$ cat config.mk
export PLATFORM = asap7
export DESIGN_NAME = dmem_responder_flat
export DESIGN_NICKNAME = d
export VERILOG_FILES = /design/src/rtl/dmem_pkg.sv /design/src/rtl/dmem_responder_if.sv /design/src/rtl/dmem_array.sv /design/src/rtl/dmem_responder.sv /design/src/flat_wrapper.sv
export SDC_FILE = /design/constraint.sdc
export NUM_CORES = 2
export LEC_CHECK = 0
export BUFFER_PORTS_ARGS = -buffer_cell BUFx4_ASAP7_75t_R
export CAP_MARGIN = 25
export CORE_ASPECT_RATIO = 0.8
export CORE_UTILIZATION = 35
export CORNER = BC
export CTS_CLUSTER_SIZE = 40
export DETAILED_ROUTE_END_ITERATION = 6
export PLACE_DENSITY = 0.57
export SYNTH_ARGS = -nofsm -noshare
export SYNTH_HDL_FRONTEND = slang
export SYNTH_HIERARCHICAL = 1
export SYNTH_MINIMUM_KEEP_SIZE = 0
export SYNTH_SLANG_ARGS = --single-unit
$ cat constraint.sdc
# times in ps, capacitances in fF
create_clock -name clk -period 438 [get_ports clk]
set_clock_uncertainty 20 [all_clocks]
set_input_delay 65.7 -clock clk [delete_from_list [all_inputs] [get_ports clk]]
set_output_delay 65.7 -clock clk [all_outputs]
set_load 3 [all_outputs]
$ cat src/rtl/dmem_pkg.sv
// Shared types and helpers for the multi-cycle data-memory responder.
package dmem_pkg;

  localparam int DEF_DEPTH = 64;
  localparam int DEF_LAT   = 2;

  typedef enum logic [1:0] {
    ST_IDLE = 2'd0,
    ST_WAIT = 2'd1,
    ST_RESP = 2'd2
  } state_e;

  // Word index of a byte address; upper bits drop out so addresses wrap.
  function automatic logic [31:0] word_index(input logic [31:0] addr, input int aw);
    return (addr >> 2) & ((32'd1 << aw) - 32'd1);
  endfunction

endpackage

$ cat src/rtl/dmem_responder_if.sv
// Load/store port between the pipeline MEM stage (master) and the responder (slave).
interface dmem_responder_if;
  // A request transfers on a rising edge where req_valid and req_ready are both
  // high; the requester holds its request until then. resp_valid is a single-cycle
  // pulse with no back-pressure, and resp_rdata/resp_err are meaningful only with it.
  logic        req_valid;
  logic        req_write;
  logic [31:0] req_addr;
  logic [31:0] req_wdata;
  logic        req_ready;
  logic        resp_valid;
  logic [31:0] resp_rdata;
  logic        resp_err;

  modport master (
    output req_valid, req_write, req_addr, req_wdata,
    input  req_ready, resp_valid, resp_rdata, resp_err
  );

  modport slave (
    input  req_valid, req_write, req_addr, req_wdata,
    output req_ready, resp_valid, resp_rdata, resp_err
  );
endinterface

$ cat src/rtl/dmem_array.sv
// Word storage: synchronous write, registered read, contents not reset.
module dmem_array #(
  parameter int DEPTH = 64,
  parameter int AW    = 6
) (
  input  logic          clk,
  input  logic          we,
  input  logic [AW-1:0] waddr,
  input  logic [31:0]   wdata,
  input  logic [AW-1:0] raddr,
  output logic [31:0]   rdata
);

  logic [31:0] mem [DEPTH];

  always_ff @(posedge clk) begin
    if (we) mem[waddr] <= wdata;
    rdata <= mem[raddr];
  end

endmodule

$ cat src/rtl/dmem_responder.sv
// Fixed-latency data-memory responder for the MEM stage.
// Define DMEM_WBUF_EN to add a one-entry posted write buffer with load forwarding.
module dmem_responder
  import dmem_pkg::*;
#(
  parameter int DEPTH = DEF_DEPTH,
  parameter int LAT   = DEF_LAT
) (
  input  logic            clk,
  input  logic            reset,
  dmem_responder_if.slave bus,
  output logic            busy,
  output logic [1:0]      dbg_state
);

  localparam int AW = $clog2(DEPTH);
  localparam logic [3:0] LAT_M1 = 4'(LAT - 1);
  localparam logic [3:0] LAT_M2 = (LAT >= 2) ? 4'(LAT - 2) : 4'd0;

  state_e        state_q, state_d;
  logic [3:0]    cnt_q, cnt_d;
  logic [AW-1:0] addr_q, addr_d;
  logic          write_q, write_d, mis_q, mis_d;
  logic          rsel_q, rsel_d, err_q, err_d;
  logic [31:0]   fwd_q, fwd_d;

  logic          acc, req_mis, buf_acc, fwd_hit;
  logic [AW-1:0] req_idx;
  logic          cm_en, cm_write, cm_mis;
  logic [AW-1:0] cm_idx;
  logic [31:0]   fwd_src;
  logic          arr_we;
  logic [AW-1:0] arr_waddr;
  logic [31:0]   arr_wdata, arr_rdata;

  assign req_idx = AW'(word_index(bus.req_addr, AW));
  assign req_mis = |bus.req_addr[1:0];
  assign acc     = bus.req_valid && bus.req_ready;

  // The commit edge is where the array is touched: the accepting edge when LAT=1,
  // otherwise the WAIT edge on which the counter has reached zero.
  always_comb begin
    if (LAT == 1) begin
      cm_en    = acc && !buf_acc;
      cm_write = bus.req_write;
      cm_mis   = req_mis;
      cm_idx   = req_idx;
    end else begin
      cm_en    = (state_q == ST_WAIT) && (cnt_q == 4'd0);
      cm_write = write_q;
      cm_mis   = mis_q;
      cm_idx   = addr_q;
    end
  end

`ifdef DMEM_WBUF_EN
  logic          wb_valid_q, wb_valid_d, wb_drain;
  logic [AW-1:0] wb_idx_q, wb_idx_d;
  logic [31:0]   wb_data_q, wb_data_d;
  logic [3:0]    wb_cnt_q, wb_cnt_d;

  assign buf_acc       = acc && bus.req_write && !req_mis;
  assign wb_drain      = wb_valid_q && (wb_cnt_q == 4'd0);
  assign fwd_hit       = wb_valid_q && (wb_idx_q == cm_idx);
  assign fwd_src       = wb_data_q;
  assign bus.req_ready = (state_q != ST_WAIT) && !(wb_valid_q && bus.req_write);
  assign busy          = (state_q != ST_IDLE) || wb_valid_q;
  assign arr_we        = wb_drain;
  assign arr_waddr     = wb_idx_q;
  assign arr_wdata     = wb_data_q;

  always_comb begin
    wb_valid_d = wb_valid_q;
    wb_idx_d   = wb_idx_q;
    wb_data_d  = wb_data_q;
    wb_cnt_d   = wb_cnt_q;
    if (wb_drain) wb_valid_d = 1'b0;
    else if (wb_valid_q) wb_cnt_d = wb_cnt_q - 4'd1;
    if (buf_acc) begin
      wb_valid_d = 1'b1;
      wb_idx_d   = req_idx;
      wb_data_d  = bus.req_wdata;
      wb_cnt_d   = LAT_M1;
    end
  end

  always_ff @(posedge clk or posedge reset) begin
    if (reset) begin
      wb_valid_q <= 1'b0;
      wb_idx_q   <= '0;
      wb_data_q  <= '0;
      wb_cnt_q   <= '0;
    end else begin
      wb_valid_q <= wb_valid_d;
      wb_idx_q   <= wb_idx_d;
      wb_data_q  <= wb_data_d;
      wb_cnt_q   <= wb_cnt_d;
    end
  end
`else
  logic [31:0] wdata_q, wdata_d;

  assign wdata_d       = acc ? bus.req_wdata : wdata_q;
  assign buf_acc       = 1'b0;
  assign fwd_hit       = 1'b0;
  assign fwd_src       = '0;
  assign bus.req_ready = (state_q != ST_WAIT);
  assign busy          = (state_q != ST_IDLE);
  assign arr_we        = cm_en && cm_write && !cm_mis;
  assign arr_waddr     = cm_idx;
  assign arr_wdata     = (LAT == 1) ? bus.req_wdata : wdata_q;

  always_ff @(posedge clk or posedge reset) begin
    if (reset) wdata_q <= '0;
    else       wdata_q <= wdata_d;
  end
`endif

  always_comb begin
    state_d = state_q;
    cnt_d   = cnt_q;
    addr_d  = addr_q;
    write_d = write_q;
    mis_d   = mis_q;
    rsel_d  = 1'b0;
    err_d   = 1'b0;
    fwd_d   = '0;
    case (state_q)
      ST_IDLE, ST_RESP: begin
        state_d = ST_IDLE;
        if (acc) begin
          addr_d  = req_idx;
          write_d = bus.req_write;
          mis_d   = req_mis;
          if (buf_acc || LAT == 1) begin
            state_d = ST_RESP;
          end else begin
            state_d = ST_WAIT;
            cnt_d   = LAT_M2;
          end
        end
      end
      ST_WAIT: begin
        if (cnt_q == 4'd0) state_d = ST_RESP;
        else               cnt_d   = cnt_q - 4'd1;
      end
      default: state_d = ST_IDLE;
    endcase
    // Response fields are only ever set on the edge that enters RESP with a commit.
    if (cm_en) begin
      err_d  = cm_mis;
      rsel_d = !cm_write && !cm_mis && !fwd_hit;
      if (!cm_write && !cm_mis && fwd_hit) fwd_d = fwd_src;
    end
  end

  always_ff @(posedge clk or posedge reset) begin
    if (reset) begin
      state_q <= ST_IDLE;
      cnt_q   <= '0;
      addr_q  <= '0;
      write_q <= 1'b0;
      mis_q   <= 1'b0;
      rsel_q  <= 1'b0;
      err_q   <= 1'b0;
      fwd_q   <= '0;
    end else begin
      state_q <= state_d;
      cnt_q   <= cnt_d;
      addr_q  <= addr_d;
      write_q <= write_d;
      mis_q   <= mis_d;
      rsel_q  <= rsel_d;
      err_q   <= err_d;
      fwd_q   <= fwd_d;
    end
  end

  dmem_array #(.DEPTH(DEPTH), .AW(AW)) u_array (
    .clk   (clk),
    .we    (arr_we),
    .waddr (arr_waddr),
    .wdata (arr_wdata),
    .raddr (cm_idx),
    .rdata (arr_rdata)
  );

  assign bus.resp_valid = (state_q == ST_RESP);
  assign bus.resp_err   = err_q;
  assign bus.resp_rdata = (rsel_q ? arr_rdata : 32'd0) | fwd_q;
  assign dbg_state      = state_q;

endmodule

$ cat src/flat_wrapper.sv
// flat-port wrapper written by rule: the top's interface ports become plain ports
module dmem_responder_flat import dmem_pkg::*;
#(
  parameter int DEPTH = DEF_DEPTH,
  parameter int LAT   = DEF_LAT
)
  (clk, reset, busy, dbg_state, bus_req_valid, bus_req_write, bus_req_addr, bus_req_wdata, bus_req_ready, bus_resp_valid, bus_resp_rdata, bus_resp_err);
  dmem_responder_if bus_i ();
  input  logic clk;
  input  logic reset;
  output logic busy;
  output logic [1:0] dbg_state;
  input wire logic [$bits(bus_i.req_valid)-1:0] bus_req_valid;
  input wire logic [$bits(bus_i.req_write)-1:0] bus_req_write;
  input wire logic [$bits(bus_i.req_addr)-1:0] bus_req_addr;
  input wire logic [$bits(bus_i.req_wdata)-1:0] bus_req_wdata;
  output wire logic [$bits(bus_i.req_ready)-1:0] bus_req_ready;
  output wire logic [$bits(bus_i.resp_valid)-1:0] bus_resp_valid;
  output wire logic [$bits(bus_i.resp_rdata)-1:0] bus_resp_rdata;
  output wire logic [$bits(bus_i.resp_err)-1:0] bus_resp_err;
  assign bus_i.req_valid = bus_req_valid;
  assign bus_i.req_write = bus_req_write;
  assign bus_i.req_addr = bus_req_addr;
  assign bus_i.req_wdata = bus_req_wdata;
  assign bus_req_ready = bus_i.req_ready;
  assign bus_resp_valid = bus_i.resp_valid;
  assign bus_resp_rdata = bus_i.resp_rdata;
  assign bus_resp_err = bus_i.resp_err;
  dmem_responder #(.DEPTH(DEPTH), .LAT(LAT)) u_core (.clk(clk), .reset(reset), .bus(bus_i), .busy(busy), .dbg_state(dbg_state));
endmodule
==> impl_metrics.sql <==
INSERT INTO impl_metrics (metric_group, metric, value, unit) VALUES
('outcome', 'failed_checks', 'slew limit', ''),
('detailed_routing', 'routed-via-count', '96200', ''),
('worst_setup_path', 'timing.critical_path.slowest_cell_delay', '52', 'ps'),
('sta', 'worst_slew_pin_tran', '327', 'ps'),
('detailed_routing', 'first_iter_violations', '2372', ''),
('cells_and_area', 'final_nets', '11000', ''),
('floorplanning', 'placementRows', '209', ''),
('sta', 'setup_viol', '0', ''),
('worst_setup_path', 'timing.rr.start', 'u_core/addr_q[1]', ''),
('outcome', 'outcome', 'finished with violations', ''),
('yosys', 'register_area_share_after_synthesis', '44.4', '%'),
('pwr', 'static-leakage-power', '971', 'nW'),
('placed_design', 'place_congestion', '0.568', ''),
('detailed_routing', 'avgRoutedWirePerCell', '3.08', 'µm'),
('placed_design', 'place.detailed.instances', '11200', ''),
('cells_and_area', 'layout.cells.most_common', 'AO21x1', ''),
('sta', 'timing.fmax', '2400', 'MHz'),
('sta', 'timing.final.crit_period', '416', 'ps'),
('sta', 'report.final.slew_viol_count', '16', ''),
('clocking', 'cts_max_path_buffers', '3', ''),
('floorplanning', 'core', '0.00400', 'mm²'),
('detailed_routing', 'm4_length', '3.78', 'mm'),
('detailed_routing', 'top_signal_layer_used', 'M6', ''),
('hold_path', 'min-delay-path-class', 'reg2reg', ''),
('grt', 'globalRoute.totalOverflow', '0', ''),
('clocking', 'cts_num_sinks', '2128', ''),
('yosys', 'ys_ff_latch', '2128', ''),
('pwr', 'power.ir.vdd_worst', '7.70', 'mV'),
('sta', 'slew_headroom', '-2.24', '%'),
('grt', 'first_global_vias', '83300', ''),
('floorplanning', 'pin_count', '106', ''),
('sta', 'rsz0062_at_grt', 'no', ''),
('job', 'drv_cap', '0', ''),
('worst_setup_path', 'critical_path.endpoint_type', 'flop', ''),
('placed_design', 'dpl-instance-area', '0.00140', 'mm²'),
('cells_and_area', 'drive_above_1_share', '21.5', '%'),
('detailed_routing', 'drt_pass1_iterations', '7', ''),
('clocking', 'cts_tree', 'built', ''),
('clocking', 'cts.repair.resized', '0', ''),
('clocking', 'clkTransAtPathRegs', '14', 'ps'),
('detailed_routing', 'routedLengthm2', '15.5', 'mm'),
('worst_setup_path', 'startpoint_type', 'flop', ''),
('worst_setup_path', 'worstSetupStartpoint', 'u_core/addr_q[1]', ''),
('cells_and_area', 'layoutNonFillerInstCount', '11600', ''),
('floorplanning', 'die_w', '72.9', 'µm'),
('worst_setup_path', 'critical_path_peak_fanout', '31', ''),
('grt', 'grt_first_pass_wirelength', '51.1', 'mm'),
('clocking', 'worst_skew_pair.late_latency', '94', 'ps'),
('floorplanning', 'floorplan.die_area', '0.00428', 'mm²'),
('pwr', 'power_per_cell_area', '13000', 'mW/mm²'),
('detailed_routing', 'antenna_left', '0', ''),
('grt', 'track_usage', '9.67', '%'),
('placed_design', 'place.port_buffers', '81', ''),
('yosys', 'post_synth_instance_area', '0.00141', 'mm²'),
('sta', 'setup_total_negative_slack', '0', 'ps'),
('placed_design', 'hpwlAfterDp', '23.0', 'mm'),
('worst_setup_path', 'r2r-end', 'u_core/u_array/rdata[24]', ''),
('worst_setup_path', 'critical_path_buf_inv_count', '3', ''),
('clocking', 'cts_buffers', '105', ''),
('clocking', 'cts-root-buf', 'BUFx16f', ''),
('worst_setup_path', 'crit_family', 'simple AND/OR/NAND/NOR gates', ''),
('cells_and_area', 'number_of_antenna_diodes', '0', ''),
('worst_setup_path', 'ff2ff_setup_slack', '22', 'ps'),
('worst_setup_path', 'cp.depth', '8', ''),
('worst_setup_path', 'reg2reg_depth', '8', ''),
('worst_setup_path', 'arrival_time_reported_for_the_critical_path_endpoint', '481', 'ps'),
('clocking', 'cts.repair_timing.setup_buffer_count', '0', ''),
('detailed_routing', 'wl_m3', '16.1', 'mm'),
('worst_setup_path', 'worst-endpoint-required', '503', 'ps'),
('detailed_routing', 'via_per_inst', '8.27', ''),
('sta', 'hold_viol_final', '0', '');
how the worst min path moves through the flow:
stage	startpoint	endpoint	depth (start not counted)	slack, ps
after CTS	bus_req_valid	u_core/arr_wdata[22]	7	0.3
after floorplan	u_core/arr_wdata[26]	u_core/arr_wdata[26]	1	18
after global placement	u_core/arr_wdata[28]	u_core/arr_wdata[28]	1	19
final	u_core/cm_write	u_core/rsel_q	1	24
after global routing	bus_req_valid	u_core/arr_wdata[22]	7	19
after detailed placement	u_core/arr_wdata[27]	u_core/arr_wdata[27]	1	20
routing by layer:
metal  vias to the layer above  track usage, %
M1                       36300               -
M2                       54100            25.1
M3                        5449            18.6
M4                         337            2.50
M5                          13           0.927
M6                           0           0.118
M7                           -               0
cell usage after synthesis, types with 20 or more instances:
cell type | n | area, µm²
NAND2x1 | 869 | 76.0
DFFASRHQNx1 | 48 | 18.2
AND4x1 | 26 | 2.65
AO33x2 | 36 | 5.25
OA21x2 | 111 | 11.3
OR4x1 | 197 | 20.1
OA211x2 | 904 | 105
NOR2x1 | 2051 | 179
AOI211x1 | 99 | 17.3
DFFHQNx1 | 2080 | 607
AND3x1 | 54 | 4.72
AO21x1 | 2198 | 192
OR5x1 | 20 | 2.33
OR2x2 | 117 | 10.2
BUFx3 | 73 | 6.39
AND2x2 | 226 | 19.8
AOI21x1 | 46 | 5.37
BUFx2 | 991 | 72.2
INVx1 | 864 | 37.8
OR3x1 | 29 | 2.54
flip-flops by register name (all words and copies together), names as in the netlist:
signal,flops
u_core/addr_q,6
u_core/arr_wdata,32
u_core/bus.resp_err,1
u_core/cm_mis,1
u_core/cm_write,1
u_core/cnt_q,4
u_core/dbg_state,2
u_core/rsel_q,1
u_core/u_array/mem,2048
u_core/u_array/rdata,32
cell families (layout without fill, tap and decap cells):
family / count (synthesis) / count (layout) / synth area share, %
flip-flops: 2128 / 2128 / 44.4
other: 1 / 48 / 0.00311
buffers and inverters: 1959 / 1801 / 8.58
AND/OR/NAND/NOR: 3592 / 3592 / 22.6
AO/OA/AOI/OAI: 3438 / 3438 / 24.4
power breakdown:
group	internal, mW	switching, mW
combinational	1.76	1.94
sequential	8.26	0.428
clock	4.12	2.69
area by class of cell:
| type | instances | area (µm²) |
|---|---|---|
| Multi-Input combinational cell | 7030 | 661 |
| Fill cell | 17500 | 2520 |
| Timing Repair Buffer | 736 | 72.9 |
| Sequential cell | 2128 | 625 |
| Clock inverter | 28 | 3.34 |
| Tie cell | 48 | 2.10 |
| Tap cell | 629 | 18.3 |
| Clock buffer | 169 | 59.8 |
| Inverter | 868 | 38.3 |
what timing repair did:
action	CTS	global route
hold buffers	209	0
endpoints found under the hold margin	64	0
setup endpoints to repair	0	0
metrics by stage:
stage          power [mW]  utilization [%]  setup slack [ps]  hold WS, ps
6_report             19.2             37.0              21.6         24.1
5_1_grt              19.6             37.0              12.0         18.6
4_1_cts              19.2             37.0              26.2        0.281
3_5_place_dp         12.6             35.1              47.4         19.7
3_3_place_gp         12.6             35.1              48.4         19.2
2_1_floorplan        12.0                -               117         18.0
Power figures use the tool's default switching activity.
